--- config.mk ---
export PLATFORM = asap7
export DESIGN_NAME = debounce_sync
export DESIGN_NICKNAME = d
export VERILOG_FILES = /design/src/rtl/debounce_pkg.sv /design/src/rtl/debounce_chan.sv /design/src/rtl/debounce_sync.sv
export SDC_FILE = /design/constraint.sdc
export NUM_CORES = 1
export LEC_CHECK = 0
export CORE_MARGIN = 2.5
export CORE_UTILIZATION = 57
export CORNER = BC
export CTS_CLUSTER_SIZE = 40
export DETAILED_ROUTE_END_ITERATION = 10
export DONT_BUFFER_PORTS = 1
export PLACE_DENSITY = 0.85
export SYNTH_ARGS = -nofsm -noshare
export SYNTH_HDL_FRONTEND = slang
export SYNTH_HIERARCHICAL = 1
export SYNTH_MINIMUM_KEEP_SIZE = 0
export SYNTH_SLANG_ARGS = --single-unit
export TNS_END_PERCENT = 50
--- constraint.sdc ---
# times in ps, capacitances in fF
create_clock -name clk -period 270 [get_ports clk]
set_input_delay 40.5 -clock clk [delete_from_list [all_inputs] [get_ports clk]]
set_output_delay 40.5 -clock clk [all_outputs]
set_load 0.5 [all_outputs]
--- src/rtl/debounce_pkg.sv ---
// Shared state encoding and sizing helpers for the debounce_sync input-conditioning stage.
// Latency and backpressure are described in the modules that use these definitions.
package debounce_pkg;

    localparam int DB_CNT_MAX_DEF = 50000;

    typedef enum logic [1:0] {
        ST_LO      = 2'b00,
        ST_WAIT_HI = 2'b01,
        ST_HI      = 2'b11,
        ST_WAIT_LO = 2'b10
    } db_state_t;

    function automatic int cnt_w(input int cnt_max);
        return $clog2(cnt_max + 1);
    endfunction

endpackage

--- src/rtl/debounce_chan.sv ---
// One channel: 2-flop synchronizer, then a counter-qualified 4-state debounce FSM (busy port with DB_BUSY_EN).
// Latency CNT_MAX+2 edges from a clean din step to dout; level input, no backpressure.
module debounce_chan
    import debounce_pkg::*;
#(
    parameter int CNT_MAX = DB_CNT_MAX_DEF
) (
    input  logic clk,
    input  logic rst_n,
    input  logic din,
    output logic dout,
    output logic rise,
    output logic fall
`ifdef DB_BUSY_EN
    ,
    output logic busy
`endif
);

    localparam int              CNT_W    = cnt_w(CNT_MAX);
    localparam logic [CNT_W-1:0] CNT_LAST = CNT_W'(CNT_MAX - 1);
    localparam logic [CNT_W-1:0] CNT_ONE  = CNT_W'(1);

    logic             s1, s2;
    db_state_t        state, state_nxt;
    logic [CNT_W-1:0] cnt, cnt_nxt;
    logic             rise_nxt, fall_nxt;

    always_ff @(posedge clk or negedge rst_n) begin
        if (!rst_n) begin
            s1    <= 1'b0;
            s2    <= 1'b0;
            state <= ST_LO;
            cnt   <= '0;
            rise  <= 1'b0;
            fall  <= 1'b0;
`ifdef DB_BUSY_EN
            busy  <= 1'b0;
`endif
        end else begin
            s1    <= din;
            s2    <= s1;
            state <= state_nxt;
            cnt   <= cnt_nxt;
            rise  <= rise_nxt;
            fall  <= fall_nxt;
`ifdef DB_BUSY_EN
            busy  <= (state_nxt == ST_WAIT_HI) || (state_nxt == ST_WAIT_LO);
`endif
        end
    end

    // cnt holds the number of consecutive s2 samples already seen at the new level
    always_comb begin
        state_nxt = state;
        cnt_nxt   = cnt;
        rise_nxt  = 1'b0;
        fall_nxt  = 1'b0;
        case (state)
            ST_LO: begin
                if (s2) begin
                    state_nxt = ST_WAIT_HI;
                    cnt_nxt   = CNT_ONE;
                end else begin
                    cnt_nxt   = '0;
                end
            end
            ST_WAIT_HI: begin
                if (!s2) begin
                    state_nxt = ST_LO;
                    cnt_nxt   = '0;
                end else if (cnt == CNT_LAST) begin
                    state_nxt = ST_HI;
                    cnt_nxt   = '0;
                    rise_nxt  = 1'b1;
                end else begin
                    cnt_nxt   = cnt + CNT_ONE;
                end
            end
            ST_HI: begin
                if (!s2) begin
                    state_nxt = ST_WAIT_LO;
                    cnt_nxt   = CNT_ONE;
                end else begin
                    cnt_nxt   = '0;
                end
            end
            ST_WAIT_LO: begin
                if (s2) begin
                    state_nxt = ST_HI;
                    cnt_nxt   = '0;
                end else if (cnt == CNT_LAST) begin
                    state_nxt = ST_LO;
                    cnt_nxt   = '0;
                    fall_nxt  = 1'b1;
                end else begin
                    cnt_nxt   = cnt + CNT_ONE;
                end
            end
            default: begin
                state_nxt = ST_LO;
                cnt_nxt   = '0;
            end
        endcase
    end

    // Accepted level is high in ST_HI and while still qualifying a drop
    assign dout = (state == ST_HI) || (state == ST_WAIT_LO);

endmodule

--- src/rtl/debounce_sync.sv ---
// N_CH independent synchronize+debounce channels feeding the lab gates; busy port only with DB_BUSY_EN.
// Latency CNT_MAX+2 edges din->dout, registered outputs; level inputs, no backpressure.
module debounce_sync
    import debounce_pkg::*;
#(
    parameter int N_CH    = 3,
    parameter int CNT_MAX = DB_CNT_MAX_DEF
) (
    input  logic            clk,
    input  logic            rst_n,
    input  logic [N_CH-1:0] din,
    output logic [N_CH-1:0] dout,
    output logic [N_CH-1:0] rise,
    output logic [N_CH-1:0] fall
`ifdef DB_BUSY_EN
    ,
    output logic [N_CH-1:0] busy
`endif
);

    for (genvar g = 0; g < N_CH; g++) begin : g_chan
        debounce_chan #(
            .CNT_MAX(CNT_MAX)
        ) u_chan (
            .clk  (clk),
            .rst_n(rst_n),
            .din  (din[g]),
            .dout (dout[g]),
            .rise (rise[g]),
            .fall (fall[g])
`ifdef DB_BUSY_EN
            ,
            .busy (busy[g])
`endif
        );
    end

endmodule

Yosys cells after proc, flatten, opt, wreduce, memory -nomap -nowiden
Cells that the tools add are included.
Word-level totals
  bits in writable memories: 0
  bits in read-only memories: 0
  input port bits: 5
  memories kept: 0
  bits in registers: 66
  logic and storage cells: 108
  latch bits: 0
  output and inout port bits: 9
Operators by class
  bitwise gates (word level): 0
  multiply operators: 0
  divide/modulo/power cells: 0
  shifts and indexed selects: 0
  add/sub/neg operators: 3
  mux-type cells: 54
  equality and inequality tests: 24
  reduce and logical (&&, ||, !) cells: 9
  $lt $le $gt $ge: 0
Operators with widths (number)
  one-hot mux 16 bit (4 select lines): 3
  2-to-1 mux 16 bit: 9
  adder 16 x 1 -> 16 bit, second input constant: 3
  equality test 16 bit, second input constant: 3
  2-to-1 mux 2 bit: 18
  one-hot mux 2 bit (4 select lines): 3
  2-to-1 mux 1 bit: 21
  equality test 2 bit, second input constant: 6
  AND reduction 4 bit: 3
  != test 3 x 1 -> 1 bit, second input constant: 3
  != test 3 bit, second input constant: 3
  equality test 2 x 1 -> 1 bit, second input constant: 3
  logical NOT 2 bit: 3
  != test 2 x 1 -> 1 bit, second input constant: 3
  != test 2 bit, second input constant: 3
  logical OR 1 bit: 3

Depth between registers and ports, before layout
Gate-level depths: netlist of run 1.
  word-level depth: 4
  gate-level depth with buffers: 6

Hierarchy
The synthesis of run 1 kept the hierarchy.
Modules (own cells, without submodules)
  debounce_chan (g_chan[1].u_chan): sequential area each 8.340 um2, cells an instance 112, times used 1, area an instance 16.752 um2
  debounce_chan (g_chan[0].u_chan): sequential area each 8.340 um2, cells an instance 111, times used 1, area an instance 16.723 um2
  debounce_chan (g_chan[2].u_chan): sequential area each 8.340 um2, cells an instance 106, times used 1, area an instance 16.519 um2

Worst setup path before layout of run 1
OpenSTA, ideal clock, no wires.
  path kind: register to register
  start point: register g_chan[2].u_chan.cnt[0]
  end point: register g_chan[2].u_chan.state[1]
  setup slack: 64.6 ps
  arrival time: 190.0 ps
  buffers on the path: 2
  data required time: 254.6 ps
  stages on the path, launching flop included: 7
  cells stage by stage: DFFASRHQNx1 -> BUFx6f -> OR4x1 -> OR4x1 -> OR5x2 -> BUFx6f -> AOI211x1
Between the ends
  word-level cells in the longest chain between the ends: 3
RTL lines
  start, declared: line debounce_chan.sv:26  | logic [CNT_W-1:0] cnt, cnt_nxt;
  start signal, assigned: line debounce_chan.sv:44  | cnt <= cnt_nxt;
  equality test 16 bit *: line debounce_chan.sv:72, debounce_chan.sv:92
  != test 3 x 1 -> 1 bit (no source line) / != test 3 bit (equally long branches)
  AND reduction 4 bit (no source line) *
  end signal, assigned: line debounce_chan.sv:43  | state <= state_nxt;
  end, declared: line debounce_chan.sv:25  | db_state_t state, state_nxt;
Mark *: on every way between the ends. The rest lies on a longest branch, timed or not.
A chain may end at the register's enable or synchronous reset.

Worst setup path after layout of run 1
  start point: register g_chan[0].u_chan.cnt[0]
  end point: register g_chan[0].u_chan.cnt[8]
Between the ends
  word-level cells in the longest chain between the ends: 4
RTL lines
  start, declared: line debounce_chan.sv:26
  start signal, assigned: line debounce_chan.sv:44
  adder 16 x 1 -> 16 bit / equality test 16 bit (equally long branches)
  2-to-1 mux 16 bit *: line debounce_chan.sv:72, debounce_chan.sv:92
  2-to-1 mux 16 bit (on tied branches): line debounce_chan.sv:89, debounce_chan.sv:69
  one-hot mux 16 bit (4 select lines) *: line debounce_chan.sv:59  | case (state)
  via g_chan[0].u_chan.cnt_nxt[8]: line debounce_chan.sv:26
The timed path passes the listed nets; every way through them passes the cells marked *.

==> impl_summary.log, run 1 <==
INFO  metric result_of_the_run = complete, no violations
INFO  metric slew_headroom = between 20% and 30%
INFO  metric yosys.area.top_type = DFFASRHQNx1
INFO  metric finalCritPeriodShare = 85.2%
INFO  metric finalSetupTns = 0 ps
INFO  metric first_global_vias = ~2900
INFO  metric synth_common_cells = 66 x DFFASRHQNx1, 45 x INVx1, 26 x OR3x1
INFO  metric drt-wirelength-per-cell = 1.70 um
INFO  metric floorplan.die.height = ~14 um
INFO  metric critical_path.max_stage_delay = 63 ps
INFO  metric fmax = 4.34 GHz
INFO  metric path_class = flop to flop
INFO  metric gr-total-overflow = 0
INFO  metric final.fill_count = 382
INFO  metric vias_per_cell = about 6.9
INFO  metric grt_max_degree = 67
INFO  metric clockRootBuffer = BUFx2
INFO  metric max-vdd-ir-drop = between 3000 and 4000 uV
INFO  metric post_synth_inst_count = between 300 and 400
INFO  metric hp-class = primary input to flop
INFO  metric top_count_cell_post_synth = DFFASRHQNx1
INFO  metric grt_pass1_wl = around 1400 um
INFO  metric cp_slowest_cell = DFFASRHQNx1
INFO  metric via_count = about 3300
INFO  metric path_cells = OR5x1, OR4x2, XOR2x2, AND3x1
INFO  metric post_synth_main_area_contributors = DFFASRHQNx1 50%, AND4x1 4.9%, OR3x1 4.5%
INFO  metric clock_latency = 46 ps
INFO  metric setup_repair_after_global_routing_missed_its_margin = no
INFO  metric cts_tree = built
INFO  metric drt.antenna.violating_nets = 0
INFO  metric cap_violations = 0
INFO  metric timing.critical_path.to_type = flop
INFO  metric number_of_top_level_pins = 14
INFO  metric m4_usage = between 1.5 and 2%
INFO  metric dieArea = 206 um2
INFO  metric timing_hold_violations_final = 0
INFO  metric synth_top_flop_cell = DFFASRHQNx1
INFO  metric power_density = between 9000 and 10000 nW/um2
INFO  metric routed_wirelength = 797 um
INFO  metric router_iterations_before_antenna_repair = 4
INFO  metric final.hold.worst_slack = 4.42 ps
INFO  metric clock_tree.htree_level_count = 3
INFO  metric rows = 33
INFO  metric drive_gt1_share = between 15 and 20%
INFO  metric final_net_count = approximately 400
INFO  metric grt.total_usage = around 4.8%
INFO  metric layout.area.seq = about 25 um2
INFO  metric crit_fanout = 10
INFO  metric clock-skew-final = 4.17 ps
INFO  metric yosys_register_bits = 66
INFO  metric relative_area_change_from_synthesis_to_final_layout = 11.2%
INFO  metric max-clock-path-buffers = 2
INFO  metric diode_count = 0
INFO  metric post-route-drc-count = 0
INFO  metric place.port_buffers = 0
INFO  metric post-route-util = 67.2%
INFO  metric critical_path_startpoint_category = flop
INFO  metric multiInputGateArea = roughly 21 um2
INFO  metric groute.layer.m2.usage = roughly 11%
INFO  metric maxSlewViolCount = 0
INFO  metric tritoncts.num_buffers = 9
INFO  metric busiest_layer = M2
INFO  metric place.gp.congestion = around 0.56
INFO  metric grtUsagem3 = around 9.6%
INFO  metric worstPathRequired = 302 ps
INFO  metric leakage = 22.8 nW
INFO  metric drt_iter0_markers = approximately 130
INFO  metric syn-cell-area = between 40 and 50 um2
INFO  metric core_region_area = 82.8 um2
INFO  metric initial_util = between 60% and 70%
INFO  metric final-setup-viol-count = 0
INFO  metric wp_data_arrival = ~260 ps
INFO  metric synth_warnings = 35
INFO  metric slew_at_the_pin_closest_to_its_max_slew_limit = between 200 and 250 ps
INFO  metric synthArstFlopShare = 100%
INFO  metric floorplan.die.width = roughly 14 um
INFO  metric hpwl = between 500 and 600 um
INFO  metric numClockSinks = 66
INFO  metric clk_transition_reported_paths = around 26 ps
INFO  metric timing.final.crit_period = 230 ps
INFO  metric cts_setup_buffers = 0
INFO  metric synth_sequential_area_ratio = roughly half
INFO  metric synth.top_cell.area_share = 50.0%
INFO  metric syn_avg_cell_area = between 0.15 and 0.2 um2
INFO  metric synth.lib_cells_used.distinct = 33
==> flip-flops by register name (all words and copies together) (netlist names) <==
signal and cells:
g_chan.u_chan/cnt 48, g_chan.u_chan/state 6, g_chan.u_chan/fall 3, g_chan.u_chan/rise 3
g_chan.u_chan/s1 3, g_chan.u_chan/s2 3
==> worst max-delay path, delay by kind of cell, from the launching register on <==
family | cells | cell delay (ps)
and+or+nand+nor | 3 | 123
xor gates and xnor gates | 1 | 28
DFF | 1 | 63
==> cell families (layout without fill, tap and decap cells) <==
kind of cell              count (synthesis)  count (layout)  share of synthesized area (%)
AOI/OAI and AO/OA                        32              32                           7.96
xor gates and xnor gates                 13              13                           4.20
buffers and inverters                    59              70                           6.97
DFF                                      66              66                           50.0
other                                     3              66                          0.262
and+or+nand+nor                         156             156                           30.6
==> metrics by stage <==
| stage | total power [mW] | worst slack, ps | cell area (um2) | instances |
|---|---|---|---|---|
| global route | 0.562 | 34.6 | 55.6 | 469 |
| floorplan | 0.264 | 64.6 | 52.8 | 392 |
| finish | 0.545 | 39.9 | 55.6 | 469 |
| CTS | 0.545 | 42.0 | 55.4 | 467 |
| detailed placement | 0.261 | 48.4 | 53.2 | 444 |
| global placement | 0.261 | 52.2 | 53.2 | 444 |
==> cell usage in the layout, fill, tap and decap left out <==
cell and n:
DFFASRHQNx1 66, TIEHIx1 66, INVx1 45, OR3x1 26, AND4x1 24, AND3x1 24
BUFx2 19, NAND2x1 19, OR4x1 15, OAI21x1 12, NOR2x1 9, OR5x1 7
OA21x2 7, AND4x2 6, AO21x1 6, XNOR2x2 6, XOR2x2 6, AND2x2 6
AND5x1 5, NOR3x1 4, BUFx12 3, OR2x2 3, AO31x2 3, OR3x2 3
AOI211x1 3, INVx4 2, OR2x4 2, BUFx8 1, OR4x2 1, NAND3x1 1
XNOR2x1 1, AO32x1 1, OR5x2 1
==> area by class of cell <==
type	count	share of cell area [%]
Clock buffer	14	2.88
Sequential cell	66	45.0
Multi-Input combinational cell	201	38.4
Timing Repair Buffer	9	1.18
Clock inverter	2	0.315
Inverter	45	3.54
Tap cell	66	3.46
Tie cell	66	5.19
==> report_power, final <==
part / internal, mW / leakage [nW] / switching, mW
combinational: 0.0113 / 14.6 / 0.0254
clock: 0.145 / 1.40 / 0.136
sequential: 0.220 / 6.79 / 0.00812
total: 0.376 / 22.8 / 0.169
==> final timing paths <==
| kind | startpoint | endpoint | slack [ps] | cells past startpoint |
|---|---|---|---|---|
| worst max-delay path | g_chan[0].u_chan/cnt[0]$_DFF_PN0_ | g_chan[0].u_chan/cnt[8]$_DFF_PN0_ | 40 | 4 |
| worst min-delay path | din[0] | g_chan[0].u_chan/s1$_DFF_PN0_ | 4 | 2 |
| worst max register to register | g_chan[0].u_chan/cnt[0]$_DFF_PN0_ | g_chan[0].u_chan/cnt[8]$_DFF_PN0_ | 40 | 4 |
| worst min register to register | g_chan[0].u_chan/s1$_DFF_PN0_ | g_chan[0].u_chan/s2$_DFF_PN0_ | 27 | 1 |
| max in group asynchronous | rst_n | g_chan[0].u_chan/s1$_DFF_PN0_ | 189 | 1 |
| min in group asynchronous | rst_n | g_chan[0].u_chan/rise$_DFF_PN0_ | 26 | 1 |
==> metal layers <==
metal	part of all wire (%)	up-vias	wire (um)
M1	-	1228	-
M2	36	1832	290
M3	53	175	425
M4	8.9	18	71
M5	1.3	0	10
M6	0	0	0
M7	0	-	0
==> repair_timing <==
item	CTS	global route
endpoints found under the hold margin	69	2
gates resized for setup	0	0
hold buffers	7	2
No activity file was read; power rests on OpenSTA's default activity.
==> run 2: changes to the inputs <==
--- a/config.mk
+++ b/config.mk
@@ -5,6 +5,7 @@
 export SDC_FILE = /design/constraint.sdc
 export NUM_CORES = 1
 export LEC_CHECK = 0
+export CORE_ASPECT_RATIO = 1.25
 export CORE_MARGIN = 2.5
 export CORE_UTILIZATION = 57
 export CORNER = BC
==> constraint.sdc (replaced) <==
# times in ps, capacitances in fF
create_clock -name clk -period 275 [get_ports clk]
set_input_delay 41.25 -clock clk [delete_from_list [all_inputs] [get_ports clk]]
set_output_delay 41.25 -clock clk [all_outputs]
set_load 0.5 [all_outputs]
==> run 2 against run 1 <==
  * Via count down 0.89%
  * Die area up 0.28%
  * Clock skew up 0.089 ps
  * Hold slack improved by 10 ps
  * Register-to-register slack better by 9 ps
  * Routed wire length shrank 5.0%
  * Total power down 14%
  * Clock-buffer cell count decreased by 2
  * Critical endpoint unchanged
  * Largest cell class unchanged
  * Largest power group is now registers
  * Highest routed layer unchanged
==> impl_summary.log, run 2 (same netlist as run 1, synthesis figures left out) <==
INFO  metric dpl_worst_slack = 54.3 ps (+5.93 ps)
INFO  metric relative_area_change_from_synthesis_to_final_layout = 11.0%
INFO  metric registers.top_by_ff_count = g_chan.u_chan/cnt
INFO  metric core_region_area = 85.3 um2 (+3.1%)
INFO  metric diode_count = 0 (unchanged)
INFO  metric grt.total_usage = 4.62% (-0.17 points)
INFO  metric drt.antenna.violating_nets = 0 (unchanged)
INFO  metric min_path_cells = 3 (+1)
INFO  metric slew_at_the_pin_closest_to_its_max_slew_limit = 213 ps (-13.9 ps)
INFO  metric wp_data_arrival = 260 ps (-3 ps)
INFO  metric design_power_total = 0.470 mW (-14%)
INFO  metric cap_violations = 0 (unchanged)
INFO  metric clockRootBuffer = BUFx2
INFO  metric layout.area.seq = 25.0 um2 (unchanged)
INFO  metric clock_latency = 46 ps (about the same)
INFO  metric result_of_the_run = complete, no violations
INFO  metric cts_tree = built
INFO  metric drive_gt1_share = 17.3% (+0.21 points)
INFO  metric maxSlewViolCount = 0 (unchanged)
INFO  metric router_iterations_before_antenna_repair = 3 (-1)
INFO  metric worstReg2RegStart = g_chan[0].u_chan/cnt[0]$_DFF_PN0_
INFO  metric max-clock-path-buffers = 2 (unchanged)
INFO  metric reg.largest.list = g_chan.u_chan/cnt x48, g_chan.u_chan/state x6
INFO  metric floorplan.die.height = 15.5 um (+7.7%)
INFO  metric vias_per_cell = 6.72 (-3.2%)
INFO  metric final-setup-viol-count = 0 (unchanged)
INFO  metric clk_transition_reported_paths = 25 ps (about the same)
INFO  metric placedInstanceArea = 53.5 um2 (+0.55%)
INFO  metric largest_register_ff_count = 48 (unchanged)
INFO  metric power_density = 8480 nW/um2 (-14%)
INFO  metric final_net_count = 404 (+0.25%)
INFO  metric groute.layer.m2.usage = 9.89% (-0.98 points)
INFO  metric first_global_vias = 2898 (+1.5%)
INFO  metric path_class = flop to flop
INFO  metric slew_headroom = 33.5% (+4.4 points)
INFO  metric leakage = 22.3 nW (-2.2%)
INFO  metric grt_max_degree = 67 (unchanged)
INFO  metric setup.worst_path.start = g_chan[0].u_chan/cnt[0]$_DFF_PN0_
INFO  metric timing.final.crit_period = 226 ps (-3.99 ps)
INFO  metric final_cell_area = 55.5 um2 (-0.21%)
INFO  metric critical_path_startpoint_category = flop
INFO  metric critPathCapture = g_chan[0].u_chan/cnt[8]$_DFF_PN0_
INFO  metric floorplan.die.width = 13.4 um (-6.9%)
INFO  metric gr-total-overflow = 0 (unchanged)
INFO  metric max-vdd-ir-drop = 2760 uV (-8.8%)
INFO  metric crit_fanout = 10 (unchanged)
INFO  metric setup_repair_after_global_routing_missed_its_margin = no
INFO  metric multiInputGateArea = 21.4 um2 (unchanged)
INFO  metric initial_util = 58.6% (-1.8 points)
INFO  metric timing_hold_violations_final = 0 (unchanged)
INFO  metric final.fill_count = 425 (+11%)
INFO  metric routed_wirelength = 757 um (-5.0%)
INFO  metric numClockSinks = 66 (unchanged)
INFO  metric worstPathRequired = 309 ps (+6 ps)
INFO  metric rows = 38 (+15%)
INFO  metric post-route-util = 65.0% (-2.2 points)
INFO  metric place.gp.congestion = 0.542 (-2.8%)
INFO  metric dieArea = 207 um2 (+0.28%)
INFO  metric finalSetupTns = 0 ps (unchanged)
INFO  metric via_count = 3224 (-0.89%)
INFO  metric grtUsagem3 = 9.21% (-0.41 points)
INFO  metric m4_usage = 1.53% (-0.11 points)
INFO  metric clock_tree.htree_level_count = 3 (unchanged)
INFO  metric grt_pass1_wl = 1300 um (-4.0%)
INFO  metric drt_iter0_markers = 141 (+12%)
INFO  metric tritoncts.num_buffers = 9 (unchanged)
INFO  metric hp-class = primary input to flop
INFO  metric post-route-drc-count = 0 (unchanged)
INFO  metric place.port_buffers = 0 (unchanged)
INFO  metric worstReg2RegEnd = g_chan[0].u_chan/cnt[8]$_DFF_PN0_
INFO  metric layout_common_cells = 66 x DFFASRHQNx1, 66 x TIEHIx1, 45 x INVx1
INFO  metric busiest_layer = M2
INFO  metric postLayoutSetupSlackWorst = 48.8 ps (+8.99 ps)
INFO  metric count_of_cells_resized_by_post_cts_repair = 0 (unchanged)
INFO  metric fmax = 4.42 GHz (+1.8%)
INFO  metric finalCritPeriodShare = 82.2% (-3.0 points)
INFO  metric clock-skew-final = 4.26 ps (+0.0893 ps)
INFO  metric drt-wirelength-per-cell = 1.58 um (-7.2%)
INFO  metric hpwl = 510 um (-4.1%)
INFO  metric timing.critical_path.to_type = flop
INFO  metric number_of_cell_instances_on_the_worst_register_to_register_path = 4 (unchanged)
INFO  metric reg2reg_setup_slack = 49 ps (+9 ps)
INFO  metric number_of_top_level_pins = 14 (unchanged)
==> run 2: timing repair <==
| item | 4_1_cts | 5_1_grt |
|---|---|---|
| hold buffers | 7 | 3 |
| setup buffers | 0 | 0 |
| endpoints found under the hold margin | 69 | 3 |
==> run 2: power by group <==
group	internal [mW]	switching [mW]	total, mW
logic	0.0114	0.0248	0.0362
registers	0.216	0.00778	0.224
clock network	0.0773	0.133	0.211
==> run 2: worst max-delay path, cell delays in order (launching register included) <==
cell and delay, ps:
DFFASRHQNx1 62, OR5x1 60, OR4x2 44, XOR2x2 27
AND3x1 17
==> run 2: through the flow <==
step | hold WS [ps] | instances
floorplan | 24.3 | 392
global placement | 30.9 | 454
detailed placement | 31.4 | 454
CTS | 0.804 | 477
global route | 9.58 | 480
finish | 14.4 | 480
==> run 2: how the worst min path moves through the flow <==
stage	to	from
floorplan	g_chan[0].u_chan/cnt[0]$_DFF_PN0_	rst_n
global placement	g_chan[1].u_chan/s2$_DFF_PN0_	g_chan[1].u_chan/s1$_DFF_PN0_
detailed placement	g_chan[1].u_chan/s1$_DFF_PN0_	din[1]
CTS	g_chan[2].u_chan/s1$_DFF_PN0_	din[2]
global route	g_chan[2].u_chan/s1$_DFF_PN0_	din[2]
finish	g_chan[2].u_chan/s1$_DFF_PN0_	din[2]
==> run 2: cell type report <==
cell class,count,area share [%]
clock buffer,12,1.76
inverter,45,3.55
clock inverter,4,0.578
sequential,66,45.1
timing repair buffer,10,1.31
tap,76,3.99
multi-input combinational,201,38.5
tie,66,5.20
==> run 2: metal layers <==
metal  up-vias  wire length (um)
M1        1229                 -
M7           -                 0
M4          25                63
M5           0                19
M2        1807               275
M3         163               399
M6           0                 0
